### src/rtl/alu_pkg.sv
// Shared definitions for the ALU execution back-end and its controller.
//   alu_op_e       : opcode encoding, 4'h0..4'hE operations, 4'hF = no operation
//   Sel*           : operation-class codes carried on the Select bus
//   exec_state_e   : execution FSM states
//   expected_sel() : operation class that a given opcode must arrive with
package alu_pkg;

  typedef enum logic [3:0] {
    OpTransfer = 4'h0,
    OpInc      = 4'h1,
    OpAdd      = 4'h2,
    OpSub      = 4'h3,
    OpDec      = 4'h4,
    OpNot      = 4'h5,
    OpAnd      = 4'h6,
    OpNand     = 4'h7,
    OpOr       = 4'h8,
    OpNor      = 4'h9,
    OpXor      = 4'hA,
    OpXnor     = 4'hB,
    OpGt       = 4'hC,
    OpLt       = 4'hD,
    OpEq       = 4'hE,
    OpNop      = 4'hF
  } alu_op_e;

  localparam logic [2:0] SelTransfer = 3'b000;
  localparam logic [2:0] SelArith    = 3'b001;
  localparam logic [2:0] SelLogic    = 3'b010;
  localparam logic [2:0] SelCompare  = 3'b011;
  localparam logic [2:0] SelIdle     = 3'b100;

  typedef enum logic [1:0] {
    StIdle = 2'd0,
    StExec = 2'd1,
    StDone = 2'd2
  } exec_state_e;

  // Class grouping follows the controller's Select encoding, which puts AND
  // with the arithmetic group and starts the logic group at NAND.
  function automatic logic [2:0] expected_sel(alu_op_e op);
    logic [2:0] sel;
    if (op == OpTransfer) begin
      sel = SelTransfer;
    end else if (op <= OpAnd) begin
      sel = SelArith;
    end else if (op <= OpXnor) begin
      sel = SelLogic;
    end else if (op <= OpEq) begin
      sel = SelCompare;
    end else begin
      sel = SelIdle;
    end
    return sel;
  endfunction

endpackage

### src/rtl/alu_exec_core.sv
// Combinational ALU datapath: opcode + operands -> result and status flags.
//   op_i     : operation to perform (OpNop yields zero)
//   a_i, b_i : 8-bit operands
//   result_o : 8-bit result
//   c_o      : carry (add/inc) or borrow (sub/dec), 0 otherwise
//   v_o      : two's-complement overflow for inc/add/sub/dec, 0 otherwise
//   z_o, n_o : result zero / result bit 7, valid for every opcode
module alu_exec_core
  import alu_pkg::*;
(
  input  alu_op_e    op_i,
  input  logic [7:0] a_i,
  input  logic [7:0] b_i,
  output logic [7:0] result_o,
  output logic       c_o,
  output logic       v_o,
  output logic       z_o,
  output logic       n_o
);

  logic [8:0] sum;
  logic [8:0] diff;
  logic [8:0] dec;

  // Bit 8 of the 9-bit difference is the borrow, i.e. a < subtrahend.
  assign sum  = {1'b0, a_i} + {1'b0, b_i};
  assign diff = {1'b0, a_i} - {1'b0, b_i};
  assign dec  = {1'b0, a_i} - 9'd1;

  always_comb begin
    result_o = 8'h00;
    c_o      = 1'b0;
    v_o      = 1'b0;
    case (op_i)
      OpTransfer: result_o = a_i;
      OpInc, OpAdd: begin
        result_o = sum[7:0];
        c_o      = sum[8];
        v_o      = (a_i[7] == b_i[7]) && (sum[7] != a_i[7]);
      end
      OpSub: begin
        result_o = diff[7:0];
        c_o      = diff[8];
        v_o      = (a_i[7] != b_i[7]) && (diff[7] != a_i[7]);
      end
      OpDec: begin
        result_o = dec[7:0];
        c_o      = dec[8];
        // Only 8'h80 - 1 overflows.
        v_o      = a_i[7] && !dec[7];
      end
      OpNot:  result_o = ~a_i;
      OpAnd:  result_o = a_i & b_i;
      OpNand: result_o = ~(a_i & b_i);
      OpOr:   result_o = a_i | b_i;
      OpNor:  result_o = ~(a_i | b_i);
      OpXor:  result_o = a_i ^ b_i;
      OpXnor: result_o = ~(a_i ^ b_i);
      OpGt:   result_o = {7'd0, a_i > b_i};
      OpLt:   result_o = {7'd0, a_i < b_i};
      OpEq:   result_o = {7'd0, a_i == b_i};
      default: result_o = 8'h00;
    endcase
    z_o = (result_o == 8'h00);
    n_o = result_o[7];
  end

endmodule

### src/rtl/alu_exec_unit.sv
// ALU execution back-end: accepts one opcode/operand transaction, executes it
// and returns a registered result with flags over a valid/ready handshake.
//   Clk, Reset          : clock (rising edge), async active-low reset
//   Controller_Output   : opcode, 4'hF = no operation
//   dataA, dataB        : operands
//   Select              : operation class from the controller
//   Result_Ready        : downstream accepts the result
//   Result, Flag_C/V/Z/N: registered result and status flags
//   Result_Valid        : result and flags valid (DONE state)
//   Sel_Err             : latched Select disagreed with the opcode's class
//   Busy                : a transaction is in flight
//   Op_Count            : completed handshakes, wraps
// Optional feature macro: ALU_SELECT_CHECK_EN enables the Select class check;
// when undefined, Select is ignored and Sel_Err stays 0.
module alu_exec_unit
  import alu_pkg::*;
#(
  parameter int unsigned OPCNT_W = 16
) (
  input  logic               Clk,
  input  logic               Reset,
  input  logic [3:0]         Controller_Output,
  input  logic [7:0]         dataA,
  input  logic [7:0]         dataB,
  input  logic [2:0]         Select,
  input  logic               Result_Ready,
  output logic [7:0]         Result,
  output logic               Result_Valid,
  output logic               Flag_C,
  output logic               Flag_V,
  output logic               Flag_Z,
  output logic               Flag_N,
  output logic               Sel_Err,
  output logic               Busy,
  output logic [OPCNT_W-1:0] Op_Count
);

  exec_state_e        state_q;
  alu_op_e            op_q;
  logic [7:0]         a_q;
  logic [7:0]         b_q;
  logic [7:0]         result_q;
  logic               c_q, v_q, z_q, n_q;
  logic               valid_q;
  logic               sel_err_q;
  logic               busy_q;
  logic [OPCNT_W-1:0] op_count_q;

  alu_op_e    new_op;
  logic       handshake;
  logic       accept;
  logic [7:0] core_result;
  logic       core_c, core_v, core_z, core_n;
  logic       sel_mismatch;

  assign new_op    = alu_op_e'(Controller_Output);
  assign handshake = (state_q == StDone) && Result_Ready;
  // New work is taken only when idle or in the same edge as a handshake.
  assign accept    = (new_op != OpNop) && ((state_q == StIdle) || handshake);

`ifdef ALU_SELECT_CHECK_EN
  logic [2:0] sel_q;

  always_ff @(posedge Clk or negedge Reset) begin
    if (!Reset) begin
      sel_q <= SelIdle;
    end else if (accept) begin
      sel_q <= Select;
    end
  end

  assign sel_mismatch = (sel_q != expected_sel(op_q));
`else
  logic unused_select;
  assign unused_select = ^Select;
  assign sel_mismatch  = 1'b0;
`endif

  alu_exec_core u_core (
    .op_i     (op_q),
    .a_i      (a_q),
    .b_i      (b_q),
    .result_o (core_result),
    .c_o      (core_c),
    .v_o      (core_v),
    .z_o      (core_z),
    .n_o      (core_n)
  );

  always_ff @(posedge Clk or negedge Reset) begin
    if (!Reset) begin
      state_q    <= StIdle;
      op_q       <= OpNop;
      a_q        <= 8'h00;
      b_q        <= 8'h00;
      result_q   <= 8'h00;
      c_q        <= 1'b0;
      v_q        <= 1'b0;
      z_q        <= 1'b0;
      n_q        <= 1'b0;
      valid_q    <= 1'b0;
      sel_err_q  <= 1'b0;
      busy_q     <= 1'b0;
      op_count_q <= '0;
    end else begin
      if (accept) begin
        op_q <= new_op;
        a_q  <= dataA;
        b_q  <= dataB;
      end
      case (state_q)
        StIdle: begin
          if (accept) begin
            state_q <= StExec;
            busy_q  <= 1'b1;
          end
        end
        StExec: begin
          result_q  <= core_result;
          c_q       <= core_c;
          v_q       <= core_v;
          z_q       <= core_z;
          n_q       <= core_n;
          sel_err_q <= sel_mismatch;
          valid_q   <= 1'b1;
          state_q   <= StDone;
        end
        StDone: begin
          if (handshake) begin
            op_count_q <= op_count_q + {{(OPCNT_W-1){1'b0}}, 1'b1};
            valid_q    <= 1'b0;
            if (accept) begin
              state_q <= StExec;
            end else begin
              state_q <= StIdle;
              busy_q  <= 1'b0;
            end
          end
        end
        default: begin
          state_q <= StIdle;
          valid_q <= 1'b0;
          busy_q  <= 1'b0;
        end
      endcase
    end
  end

  assign Result       = result_q;
  assign Result_Valid = valid_q;
  assign Flag_C       = c_q;
  assign Flag_V       = v_q;
  assign Flag_Z       = z_q;
  assign Flag_N       = n_q;
  assign Sel_Err      = sel_err_q;
  assign Busy         = busy_q;
  assign Op_Count     = op_count_q;

endmodule

### config.mk
export PLATFORM = ihp-sg13g2
export DESIGN_NAME = alu_exec_unit
export DESIGN_NICKNAME = d
export VERILOG_FILES = /design/src/rtl/alu_pkg.sv /design/src/rtl/alu_exec_core.sv /design/src/rtl/alu_exec_unit.sv
export SDC_FILE = /design/constraint.sdc
export NUM_CORES = 1
export LEC_CHECK = 0
export BUFFER_PORTS_ARGS = -buffer_cell sg13g2_buf_2
export CAP_MARGIN = 20
export CORE_UTILIZATION = 40
export DETAILED_ROUTE_END_ITERATION = 8
export GPL_TIMING_DRIVEN = 0
export SETUP_SLACK_MARGIN = 0.02
export SKIP_LAST_GASP = 1
export SLEW_MARGIN = 15
export SYNTH_ARGS = -nofsm -noshare
export SYNTH_HDL_FRONTEND = slang
export SYNTH_SLANG_ARGS = --single-unit
### constraint.sdc
create_clock -name Clk -period 2.1 [get_ports Clk]
set_input_delay 0.21 -clock Clk [delete_from_list [all_inputs] [get_ports Clk]]
set_output_delay 0.21 -clock Clk [all_outputs]
set_load 0.01 [all_outputs]
After elaboration in Yosys (flattened, before gate mapping)
Cells that the tools add are included.
- reduce and logical (&&, ||, !) cells: 15
- multiplexer cells: 13
- $lt $le $gt $ge: 2
- bitwise gates (word level): 9
- eq/ne operators: 25
- $add $sub $neg: 4
- operators by type and width (operator ; count):
    one-hot mux 8 bit (14 select lines) ; 1
    NOT 8 bit ; 4
    == test 4 bit (second input constant) ; 7
    adder 16 x 1 -> 16 bit (second input constant) ; 1
    == test 4 x 3 -> 1 bit (second input constant) ; 4
    one-hot mux 1 bit (3 select lines) ; 4
    adder 8 x 8 -> 9 bit ; 1
    subtractor 8 x 1 -> 9 bit (second input constant) ; 1
    subtractor 8 x 8 -> 9 bit ; 1
    bitwise AND 8 bit ; 1
    == test 4 x 2 -> 1 bit (second input constant) ; 2
    == test 8 bit ; 1
    greater-than comparator 8 bit ; 1
    zero test 8 bit ; 1
    less-than comparator 8 bit ; 1
    OR 8 bit ; 1
    bitwise XOR 8 bit ; 1
    inequality test 2 bit (second input constant) ; 3
    one-hot mux 2 bit (3 select lines) ; 1
    AND reduction 2 bit ; 3
    logical AND 1 bit ; 5
    two-way mux 1 bit ; 5
    == test 4 x 1 -> 1 bit (second input constant) ; 1
    zero test 4 bit ; 1
    other kinds (12) ; 16
- flip-flop bits (word level): 52
- input port bits: 26
- logic and storage cells: 80

Depth between registers and ports, before layout
Gate-level depths: netlist of run 1.
- depth in word-level cells: 7
- mapped depth: 12
- gate-level depth less buffers: 9

By module
From an unflattened synthesis of run 1, not the netlist that was laid out.
- cell total of the unflattened synthesis: 530
- area, all modules: 7491.1 sq um
- by module, submodules not included (module ; instances ; seq. area each (sq um) ; area an instance (sq um) ; cells an instance):
    alu_exec_unit ; 1 ; 2547.4 ; 3777.6 ; 150
    alu_exec_core ; 1 ; 0.0 ; 3713.5 ; 380

Worst setup path after synthesis of run 1
No wires, ideal clock.
- kind: reg2reg
- from: register state_q[0]
- to: register op_count_q[15] (netlist: Op_Count[15])
- arrival time: 1.599 ns
- path slack: 0.378 ns
- period minus slack after synthesis: 1.722 ns
- buffers on the path: 3
- setup time: 0.123 ns
- cell stages (with the launch flop): 13
- cell sequence: dfrbpq_1 -> buf_8 -> nand3b_1 -> nor3_2 -> and3_1 -> buf_2 -> nand4_1 -> nor2_2 -> and3_1 -> buf_8 -> and4_2 -> nand2_2 -> xnor2_1
- cells in the longest elaborated chain, start to end: 3
- ends and longest elaborated chain (element ; RTL line ; source):
    from (decl) ; alu_exec_unit.sv:38 ; exec_state_e state_q;
    from (signal assigned) ; alu_exec_unit.sv:92 ; state_q <= StIdle;
    from (signal assigned) ; alu_exec_unit.sv:114 ; state_q <= StExec;
    from (signal assigned) ; alu_exec_unit.sv:126 ; state_q <= StDone;
    == test 2 bit * ; alu_exec_unit.sv:57, alu_exec_unit.sv:111 ;
    logical AND 1 bit ; alu_exec_unit.sv:57 ; assign handshake = (state_q == StDone) && Result_Ready;
    AND reduction 2 bit (no line) * ; - ;
    to (signal assigned) ; alu_exec_unit.sv:130 ; op_count_q <= op_count_q + {{(OPCNT_W-1){1'b0}}, 1'b1};
    to (decl) ; alu_exec_unit.sv:47 ; logic [OPCNT_W-1:0] op_count_q;
Every way passes the cells marked *; elsewhere a longest branch is shown, timed or not.
A chain may end at the register's enable or synchronous reset.

Worst setup path in the final report of run 1
- from: register a_q[3]
- to: register result_q[0] (netlist: Result[0])
- cells in the longest elaborated chain, start to end: 2
- elaborated cells between the ends (all ways): 4
- those cells by class: order compare: 2; eq/ne: 1; mux: 1
- ends and longest elaborated chain (element ; RTL line ; source):
    from (decl) ; alu_exec_unit.sv:40 ; logic [7:0] a_q;
    from (signal assigned) ; alu_exec_unit.sv:108 ; a_q <= dataA;
    less-than comparator 8 bit (tied with other cells) ; alu_exec_core.sv:60 ; OpLt: result_o = {7'd0, a_i < b_i};
    one-hot mux 8 bit (14 select lines) * ; alu_exec_core.sv:34 ; case (op_i)
    to (signal assigned) ; alu_exec_unit.sv:119 ; result_q <= core_result;
    to (decl) ; alu_exec_unit.sv:42 ; logic [7:0] result_q;
Marked as above.

==> key figures, run 1 <==
Run status
  • Status: completed

Layout
  • FF+latch area: 0.00250 mm2
  • Fillers: 1069
  • Multi-input gate area: 0.00399 mm2
  • Share of post-route cells with drive strength above 1: 15.4%
  • Final std cells w/o fill: 616
  • Area growth from synthesis to final layout: 14.4%
  • Count of nets after finishing: 639
  • Antenna diode count: 0

Timing
  • Tcrit/Tclk final: 93.8%
  • Setup TNS: 0 ns
  • Max Freq: 507 MHz
  • Final hold vios: 0
  • Worst-margin pin slew: 0.331 ns
  • Clock skew: 0.0132 ns
  • Pins over their fanout limit: 0
  • Slew Limit Fails: 0
  • Slew headroom: 86.8%
  • Hold WS: 0.0951 ns
  • Min Tclk post-route: 1.97 ns
  • Final Setup Violations: 0

Power
  • Maximum vdd drop: 12.0 mV
  • Lkg Pwr: 587 nW
  • Reg power frac: 32.2%
  • P_sw: 0.00255 W
  • Clock power frac: 6.7%
  • Sw frac: 42.5%
  • Logic gate share of total power: 61.2%
  • Internal power: 0.00346 W
  • Pwr Density: 750 mW/mm2
  • Final Power: 0.00601 W

Yosys
  • Synth Cell Area: 0.00701 mm2
  • Syn avg cell area: 13.9 um2
  • Post-Synthesis Cells: 504
  • Sequential fraction of the synthesis area: 35.7%
  • Net Count, Synth: 530
  • Top-count cell post-synth: nand2_1
  • Synth top area share: 35.7%
  • Multiplexer share of the synthesized area: 4.14%
  • Compound-Gate Fraction of Synth Area: 18.5%
  • Syn. warnings: 1
  • Commonest cells post-synth: nand2_1 (59), o21ai_1 (58), dfrbpq_1 (51)
  • Simple-Gate Fraction of Synth Area: 26.8%
  • Synth Flop Type: dfrbpq_1
  • Largest cells by area after synthesis: dfrbpq_1 (36%), o21ai_1 (7.5%), nand2_1 (6.1%), xnor2_1 (4.6%), a221oi_1 (4.4%)
  • Yosys cell types: 36
  • Combinational family with the most area after synthesis: simple AND/OR/NAND/NOR gates
  • XOR/XNOR Fraction of Synth Area: 7.25%
  • #FFs+latches synth: 51
  • Cell taking the most area after synthesis: dfrbpq_1

GRT
  • Vias in the first global route: 3946
  • Initial antenna violation count: 0
  • First-pass GRT wire length: 26600 um
  • GRT Total Usage: 8.37%
  • Largest net degree at the start of global routing: 9
  • GR Overflow Total: 0

Routing
  • Final ANT Viol Nets: 0
  • Overall routed net length: 17000 um
  • Drt first pass iters: 4
  • DR WL/cell: 27.7 um
  • DRC violations left: 0
  • DRT iter0 DRCs: 389
  • DR vias: 4093
  • Routed vias/inst: 6.64

Clock tree
  • Clk slew on worst S/H paths: 0.06 ns
  • H-tree Lvls: 3
  • Post-CTS Hold Fix Bufs: 0
  • Clock tree sinks: 51
  • Root Driver: buf_4
  • Clk Latency, worst-skew pair: 0.25 ns
  • TritonCTS clock tree: done
  • CTS buffer count: 9
  • Clock Tree Buf Depth: 2

Worst setup path
  • WS Path Type: flip-flop to flip-flop
  • Crit Reg-Reg Startpoint: a_q[3]
  • Crit-path max FO: 8
  • Critical R2R Capture: Result[0]
  • Crit path arrival time: 2.09 ns
  • Req. time, crit path: 2.22 ns
  • Crit start category: flip-flop
  • Worst setup endpoint: Result[0]
  • Reg2Reg Setup Slack: 0.13 ns
  • R2R depth: 11
  • Crit path launch: a_q[3]
  • Critical Path End Type: flip-flop

Die
  • Initial Util: 41.3%
  • Die area: 0.0280 mm2
  • I/O Pins: 57
  • Die extent in y: 167 um
  • Core Rows: 34
  • TAP cells: 0
  • Die Span X: 167 um
  • Core area: 0.0170 mm2

Min path
  • Worst Hold Class: primary input to flip-flop

Placement
  • IO buf count: 52
  • Final GP Congestion: 0.523
  • Post-DP HPWL: 13500 um
  • Placed insts: 595

Flow run
  • Max cap viols: 0
-- worst max-delay path, cell delays in order, from the launching register on --
cell and delay [ns]:
dfrbpq_1 0.20, buf_2 0.09, buf_1 0.17, inv_1 0.18
a221oi_1 0.19, buf_2 0.15, nor4_1 0.07, nor4_2 0.25
a21o_1 0.21, a21o_1 0.12, nand3_1 0.10, mux2_1 0.13
-- metal layers --
| metal | wire [um] | vias up | track usage (%) |
|---|---|---|---|
| Metal1 | - | 2011 | - |
| Metal2 | 8060 | 1873 | 20.4 |
| Metal3 | 7770 | 202 | 13.6 |
| Metal4 | 1140 | 7 | 0.163 |
| Metal5 | 60 | - | 0 |
-- layout by cell type, fill, tap and decap left out, types with 2 or more instances in the layout --
master	synthesis	layout
nor2_1	33	33
dfrbpq_1	51	51
a21oi_1	31	30
xor2_1	13	13
xnor2_1	22	22
nand2b_1	18	18
a21o_1	7	7
nand4_1	8	8
nor2b_1	15	15
nand2_1	59	59
nand3_1	15	15
or2_1	3	3
nor4_1	9	8
a221oi_1	21	21
or3_1	2	2
buf_2	6	68
nor3_1	14	14
mux2_1	16	16
nor3_2	2	2
o21ai_1	58	58
and3_1	6	6
nor4_2	2	3
nand3b_1	5	5
inv_2	0	2
buf_8	3	3
buf_4	2	12
inv_1	18	21
or4_1	3	3
buf_1	38	73
and2_1	9	9
a22oi_1	9	9
-- through the flow --
step | worst slack [ns] | cell area (um2) | utilization, %
after floorplan | 0.378 | 7010 | -
final | 0.129 | 8020 | 47.3
after detailed placement | -0.0179 | 7760 | 45.8
after CTS | 0.0201 | 7930 | 46.8
after global placement | 0.180 | 7480 | 44.1
after global routing | -0.0210 | 8020 | 47.3
-- cell families after synthesis --
logic type                after synthesis
muxes                                  16
buffers and inverters                  67
DFF                                    51
xor gates and xnor gates               35
and+or+nand+nor                       208
AOI/OAI and AO/OA                     126
other                                   1
-- power by group through the flow --
stage | Sequential [W] | Clock (W) | Combinational [W]
after floorplan | 0.00196 | 0 | 0.00241
after global placement | 0.00195 | 0 | 0.00325
after detailed placement | 0.00196 | 0 | 0.00346
after CTS | 0.00194 | 0.000427 | 0.00349
after global routing | 0.00196 | 0.000460 | 0.00403
final | 0.00193 | 0.000402 | 0.00368
-- flip-flops by register name, indices dropped and copies added, names as in the netlist --
register / cells
Op_Count: 16
Result: 8
a_q: 8
b_q: 8
op_q: 4
state_q: 2
Busy: 1
Flag_C: 1
Flag_V: 1
Flag_Z: 1
Result_Valid: 1
-- how the worst min path moves through the flow --
stage	endpoint	start	slack, ns	cells past startpoint
after CTS	op_q[2]	Controller_Output[2]	0.08	2
after global placement	Op_Count[15]	Op_Count[15]	0.27	1
final	op_q[2]	Controller_Output[2]	0.1	2
after detailed placement	Flag_Z	Flag_Z	0.28	2
after floorplan	op_q[2]	Controller_Output[2]	0.28	1
after global routing	op_q[0]	Controller_Output[0]	0.07	2
-- final cells by class --
class	instances	area share [%]
clock buffers	9	1.63
clock inverters	5	0.340
flip-flops and latches	51	31.2
inverters	18	1.27
tie cells	1	0.0905
repair buffers	98	10.4
multi-input cells	385	49.8
plain buffers	49	5.36
-- what timing repair did --
item	in CTS	in global routing
setup buffers	0	7
pin swaps	1	5
gates resized for setup	2	10
endpoints found under the setup margin	2	4
Power figures use the tool's default switching activity.
==> run 2: changes to the inputs <==
Settings changed: SYNTH_HIERARCHICAL set to 1.
==> run 2 against run 1 <==
  * Sequential cell count increased by 1
  * Register-to-register slack got worse by 0.04 ns
  * Via count up 7.4%
  * Clock skew shrank 0.0053 ns
  * Cell area increased by 7.3%
  * Global-route usage decreased by 0.22 points
  * Routed wire length increased by 6.5%
  * Synthesized cell count grew 5.2%
  * Critical path depth increased by 1
  * Largest power group unchanged
  * Highest routed layer unchanged
==> key figures, run 2 <==
Run status
  • Status: completed

Power
  • Lkg Pwr: 627 nW (+6.7%)
  • Maximum vdd drop: 21.0 mV (+74%)
  • Final Power: 0.00657 W (+9.3%)
  • Pwr Density: 764 mW/mm2 (+1.8%)
  • Logic gate share of total power: 63.3% (+2.1 points)
  • P_sw: 0.00280 W (+9.5%)
  • Clock power frac: 5.9% (-0.8 points)
  • Reg power frac: 30.8% (-1.4 points)
  • Internal power: 0.00377 W (+9.1%)
  • Sw frac: 42.6% (+0.093 points)

Die
  • Die Span X: 172 um (+2.7%)
  • Die extent in y: 172 um (+2.7%)
  • Initial Util: 41.5% (+0.23 points)
  • TAP cells: 0 (unchanged)
  • Core area: 0.0180 mm2 (+6.3%)
  • Die area: 0.0295 mm2 (+5.4%)
  • Core Rows: 35 (+2.9%)
  • I/O Pins: 57 (unchanged)

Layout
  • Share of post-route cells with drive strength above 1: 17.4% (+2.0 points)
  • Largest register FFs: 16 (unchanged)
  • Antenna diode count: 0 (unchanged)
  • Count of nets after finishing: 673 (+5.3%)
  • Area growth from synthesis to final layout: 14.8%
  • Most frequent cells in the layout: buf_2 (77), buf_1 (62), dfrbpq_1 (50), o21ai_1 (43), nor2_1 (41)
  • Most common cell after layout, fill and taps aside: buf_2

Routing
  • DR WL/cell: 27.9 um (+1.1%)
  • Overall routed net length: 18100 um (+6.5%)
  • DRT iter0 DRCs: 519 (+33%)
  • Drt first pass iters: 5 (+1)
  • Final ANT Viol Nets: 0 (unchanged)
  • DRC violations left: 0 (unchanged)
  • Routed vias/inst: 6.77 (+1.9%)
  • DR vias: 4394 (+7.4%)

Yosys
  • #FFs+latches synth: 52 (+2.0%)
  • Syn avg cell area: 14.1 um2 (+1.7%)
  • Synth Flop Type: dfrbpq_1
  • Post-Synthesis Cells: 530 (+5.2%)
  • Sequential fraction of the synthesis area: 34.0% (-1.7 points)
  • Largest cells by area after synthesis: dfrbpq_1 (34%), mux2_1 (7.5%), o21ai_1 (5.2%), a21oi_1 (4.2%), nor2_1 (4.1%)
  • Net Count, Synth: 556 (+4.9%)
  • Synth top area share: 34.0% (-1.7 points)
  • Cell taking the most area after synthesis: dfrbpq_1
  • Synth Cell Area: 0.00749 mm2 (+6.9%)
  • Yosys cell types: 36 (unchanged)
  • Syn. warnings: 4 (+3)
  • Top-count cell post-synth: dfrbpq_1
  • Commonest cells post-synth: dfrbpq_1 (52), o21ai_1 (43), nor2_1 (42)

Clock tree
  • Post-CTS Hold Fix Bufs: 0 (unchanged)
  • Clock tree sinks: 52 (+2.0%)
  • Clock Tree Buf Depth: 2 (unchanged)
  • Clk slew on worst S/H paths: 0.05 ns (about the same)
  • TritonCTS clock tree: done
  • Root Driver: buf_4
  • H-tree Lvls: 3 (unchanged)
  • Clk Latency, worst-skew pair: 0.23 ns (-0.02 ns)
  • CTS buffer count: 9 (unchanged)

Timing
  • RSZ-0062 raised after global routing: true
  • Max Freq: 498 MHz (-1.9%)
  • Slew Limit Fails: 0 (unchanged)
  • Final Setup Violations: 0 (unchanged)
  • Clock skew: 0.00790 ns (-0.00533 ns)
  • Worst-margin pin slew: 0.448 ns (+0.116 ns)
  • Pins over their fanout limit: 0 (unchanged)
  • Min Tclk post-route: 2.01 ns (+0.0375 ns)
  • Final hold vios: 0 (unchanged)
  • Tcrit/Tclk final: 95.6% (+1.8 points)
  • Hold WS: 0.121 ns (+0.0259 ns)
  • Slew headroom: 82.1% (-4.6 points)

Worst setup path
  • Crit Reg-Reg Startpoint: a_q[2]
  • Critical Path End Type: flip-flop
  • Crit-path max FO: 8 (unchanged)
  • Crit path launch: a_q[2]
  • Crit path arrival time: 2.12 ns (+0.03 ns)
  • WS Path Type: flip-flop to flip-flop
  • Req. time, crit path: 2.21 ns (about the same)
  • Crit start category: flip-flop

Placement
  • Post-DP HPWL: 14500 um (+7.0%)
  • Final GP Congestion: 0.509 (-2.7%)
  • IO buf count: 52 (unchanged)

GRT
  • Vias in the first global route: 4278 (+8.4%)
  • Largest net degree at the start of global routing: 9 (unchanged)
  • Initial antenna violation count: 0 (unchanged)
  • GRT Total Usage: 8.14% (-0.22 points)
  • GR Overflow Total: 0 (unchanged)
  • First-pass GRT wire length: 27900 um (+4.8%)

Min path
  • Worst Hold Class: primary input to flip-flop
  • Worst hold start: Controller_Output[3]

Flow run
  • Max cap viols: 0 (unchanged)
run 2: area by class of cell:
type / instances / area [um2]
Clock buffer: 9 / 131
Inverter: 26 / 145
Sequential cell: 52 / 2550
Fill cell: 1112 / 9430
Tie cell: 1 / 7.26
Clock inverter: 4 / 21.8
Multi-Input combinational cell: 408 / 4400
Timing Repair Buffer: 107 / 916
Buffer: 42 / 426
run 2: critical path: stages (launching register included):
cell,delay (ns)
dfrbpq_1,0.19
buf_4,0.09
buf_4,0.08
buf_2,0.12
or4_1,0.22
or3_1,0.22
nand4_1,0.08
nand4_1,0.13
or3_1,0.15
or4_1,0.19
or4_1,0.23
nor4_2,0.09
mux2_1,0.12
run 2: logic make-up (layout without fill, tap and decap cells):
group,after synthesis,after routing,share of synthesized area (%)
compound gates,122,122,17.0
flops,52,52,34.0
simple gates,223,223,27.5
mux,31,31,7.51
other cells,1,1,0.0969
xor+xnor,32,32,6.20
buf+inv,69,188,7.70
run 2: metal layers:
layer   up-vias  routed length [um]  GRT usage (%)
Metal5        -                  13              0
Metal4        4                1170          0.154
Metal3      222                8380           13.7
Metal2     2008                8570           19.2
Metal1     2160                   -              -
run 2: final timing paths:
kind / slack, ns / to / cells after the start
setup / recovery: 0.09 / Flag_Z / 12
hold / removal: 0.12 / op_q[3] / 2
setup reg to reg: 0.09 / Flag_Z / 12
hold reg to reg: 0.29 / Op_Count[0] / 1
max in group asynchronous: 1.09 / Result[1] / 4
min in group asynchronous: 0.37 / b_q[3] / 2
run 2: timing repair:
item	4_1_cts	5_1_grt
endpoints found under the setup margin	3	4
pin swaps	4	15
hold endpoints to repair	0	0
gates cloned	0	0
setup buffers	6	10
resized for setup	6	20
run 2: power groups by stage:
| stage | clock network (W) | registers, W | logic, W |
|---|---|---|---|
| final | 0.000385 | 0.00202 | 0.00416 |
| after detailed placement | 0 | 0.00205 | 0.00383 |
| after global routing | 0.000434 | 0.00207 | 0.00451 |
| after global placement | 0 | 0.00203 | 0.00363 |
| after CTS | 0.000403 | 0.00203 | 0.00392 |
| after floorplan | 0 | 0.00203 | 0.00272 |
run 2: through the flow:
step                cells  setup slack, ns  cell area (um2)  setup TNS, ns  utilization (%)
CTS                   640           0.0287             8460              0             46.9
detailed placement    621           -0.164             8250         -0.196             45.7
floorplan             530            0.427             7490              0                -
global route          649         -0.00294             8600       -0.00294             47.7
finish                649           0.0918             8600              0             47.7
global placement      582           0.0731             7960              0             44.2
==> run 3: changes to the inputs <==
Settings changed: CORE_UTILIZATION 40 to 38, CTS_CLUSTER_SIZE set to 4, SYNTH_HIERARCHICAL 1 to not set.
==> run 3 against run 2 <==
  * Total power down 7.9%
  * Fmax up 1.7%
  * Critical path type unchanged
  * Worst setup slack better by 0.034 ns
==> key figures, run 3 (synthesis results as in run 1) <==
Power
  • Pwr Density: 751 mW/mm2 (-1.7%)
  • Maximum vdd drop: 10.5 mV (-50%)
  • Lkg Pwr: 645 nW (+2.9%)

Min path
  • Worst Hold Class: primary input to flip-flop

Routing
  • DRC violations left: 0 (unchanged)
  • DRT iter0 DRCs: 329 (-37%)
  • Drt first pass iters: 4 (-1)
  • Routed vias/inst: 6.62 (-2.2%)
  • Final ANT Viol Nets: 0 (unchanged)
  • DR WL/cell: 28.4 um (+1.5%)
  • Overall routed net length: 17600 um (-3.2%)
  • DR vias: 4097 (-6.8%)

Layout
  • Most frequent cells in the layout: buf_1 (76), buf_2 (69), nand2_1 (59), o21ai_1 (58), dfrbpq_1 (51)
  • Share of post-route cells with drive strength above 1: 15.8% (-1.6 points)
  • Count of nets after finishing: 642 (-4.6%)
  • Largest register FFs: 16 (unchanged)
  • FF+latch area: 0.00250 mm2 (-2.1%)
  • Area growth from synthesis to final layout: 15.0%
  • Fillers: 1141 (+2.6%)
  • Multi-input gate area: 0.00401 mm2 (-8.9%)
  • Antenna diode count: 0 (unchanged)
  • Most common cell after layout, fill and taps aside: buf_1

Clock tree
  • TritonCTS clock tree: done
  • Clk Latency, worst-skew pair: 0.25 ns (+0.02 ns)
  • Clock Tree Buf Depth: 2 (unchanged)
  • Clk slew on worst S/H paths: 0.06 ns (about the same)
  • CTS buffer count: 9 (unchanged)
  • Clock tree sinks: 51 (-1.9%)
  • H-tree Lvls: 3 (unchanged)
  • Root Driver: buf_4
  • Post-CTS Hold Fix Bufs: 0 (unchanged)

Worst setup path
  • Reg2Reg Setup Slack: 0.13 ns (+0.03 ns)
  • CP peak stage delay: 0.26 ns (+0.03 ns)
  • WS Path Type: flip-flop to flip-flop
  • Crit path arrival time: 2.07 ns (-0.05 ns)
  • Slowest cell on crit path: nor4_2
  • Critical Path End Type: flip-flop
  • Req. time, crit path: 2.19 ns (-0.02 ns)
  • Crit-path max FO: 8 (unchanged)
  • Worst-path cell chain: buf_2 -> buf_2 -> and3_1 -> a221oi_1 -> buf_2 -> a221oi_1 -> nor4_2 -> nor2_1 -> o21ai_1 -> nand4_1 -> and4_1 -> a221oi_1
  • Crit start category: flip-flop

Timing
  • Final Setup Violations: 0 (unchanged)
  • RSZ-0062 raised after global routing: true
  • Worst-margin pin slew: 0.327 ns (-0.121 ns)
  • Slew headroom: 87.0% (+4.8 points)
  • Pins over their fanout limit: 0 (unchanged)
  • Clock skew: 0.0125 ns (+0.00464 ns)
  • Slew Limit Fails: 0 (unchanged)
  • Max Freq: 507 MHz (+1.7%)
  • Tcrit/Tclk final: 94.0% (-1.6 points)
  • Min Tclk post-route: 1.97 ns (-0.0344 ns)
  • Setup TNS: 0 ns (unchanged)
  • Hold WS: 0.103 ns (-0.0176 ns)
  • Final hold vios: 0 (unchanged)

Die
  • Core area: 0.0179 mm2 (-0.70%)
  • Die extent in y: 171 um (-0.62%)
  • I/O Pins: 57 (unchanged)
  • Initial Util: 39.1% (-2.4 points)
  • Core Rows: 35 (unchanged)
  • Die Span X: 171 um (-0.62%)
  • Die area: 0.0292 mm2 (-1.2%)
  • TAP cells: 0 (unchanged)

GRT
  • Initial antenna violation count: 0 (unchanged)
  • Largest net degree at the start of global routing: 9 (unchanged)
  • GR Overflow Total: 0 (unchanged)
  • Vias in the first global route: 3933 (-8.1%)
  • First-pass GRT wire length: 27000 um (-3.3%)
  • GRT Total Usage: 8.24% (+0.095 points)

Placement
  • Final GP Congestion: 0.522 (+2.6%)
  • Post-DP HPWL: 13900 um (-4.3%)
  • IO buf count: 52 (unchanged)

Run status
  • Status: completed

Flow run
  • Max cap viols: 0 (unchanged)
-- run 3: cell types whose count changed in the layout (fill, tap and decap cells not counted), sizes merged, moves of 4 or more --
cell   before  now
nand2      40   60
a21oi      36   31
a22oi      16    9
nor2       42   34
nor3       22   16
inv        30   23
nor2b      11   15
o21ai      43   58
nand4      22    8
mux2       31   16
-- run 3: metrics by stage --
stage | instances | worst slack (ns) | util [%] | cell area [um2] | power [W]
2_1_floorplan | 504 | 0.378 | - | 7010 | 0.00437
4_1_cts | 612 | 0.0310 | 44.4 | 7960 | 0.00589
5_1_grt | 619 | 0.00727 | 45.0 | 8060 | 0.00651
3_3_place_gp | 556 | 0.185 | 41.8 | 7480 | 0.00521
6_report | 619 | 0.126 | 45.0 | 8060 | 0.00605
3_5_place_dp | 595 | -0.0414 | 43.3 | 7760 | 0.00544
-- run 3: cell type report --
| type | count | share of cell area, % |
|---|---|---|
| timing repair buffer | 101 | 10.5 |
| tie | 1 | 0.0901 |
| clock inverter | 5 | 0.338 |
| sequential | 51 | 31.0 |
| multi-input combinational | 385 | 49.8 |
| inverter | 18 | 1.28 |
| clock buffer | 9 | 1.62 |
| buffer | 49 | 5.34 |
-- run 3: path summary, 6_finish.rpt --
kind / cells past startpoint / startpoint / end
min in group asynchronous: 2 / Reset / b_q[6]
worst max-delay path: 12 / b_q[0] / Flag_V
max in group asynchronous: 4 / Reset / Op_Count[0]
worst min register to register: 2 / Result[6] / Result[6]
worst max register to register: 12 / b_q[0] / Flag_V
worst min-delay path: 2 / Controller_Output[2] / op_q[2]
-- run 3: report_power, final --
part           switching (W)  internal [W]
logic                0.00223       0.00148
clock network       0.000244      0.000166
registers           0.000118       0.00182
-- run 3: repair_timing --
item,4_1_cts,5_1_grt
setup endpoints to repair,3,5
pin swaps,2,5
resized for setup,2,12
setup buffers,3,7
-- run 3: layer usage --
layer	up-vias	GRT usage, %	wire (um)
Metal1	2015	-	-
Metal4	7	0.281	1330
Metal3	206	13.0	7790
Metal5	-	0	64
Metal2	1869	20.5	8370
-- run 3: critical path: cells and delay by family, from the launching register on --
| kind | cells | cell delay [ns] |
|---|---|---|
| compound gates | 4 | 0.52 |
| buf+inv | 3 | 0.36 |
| simple gates | 5 | 0.72 |
| flops | 1 | 0.21 |
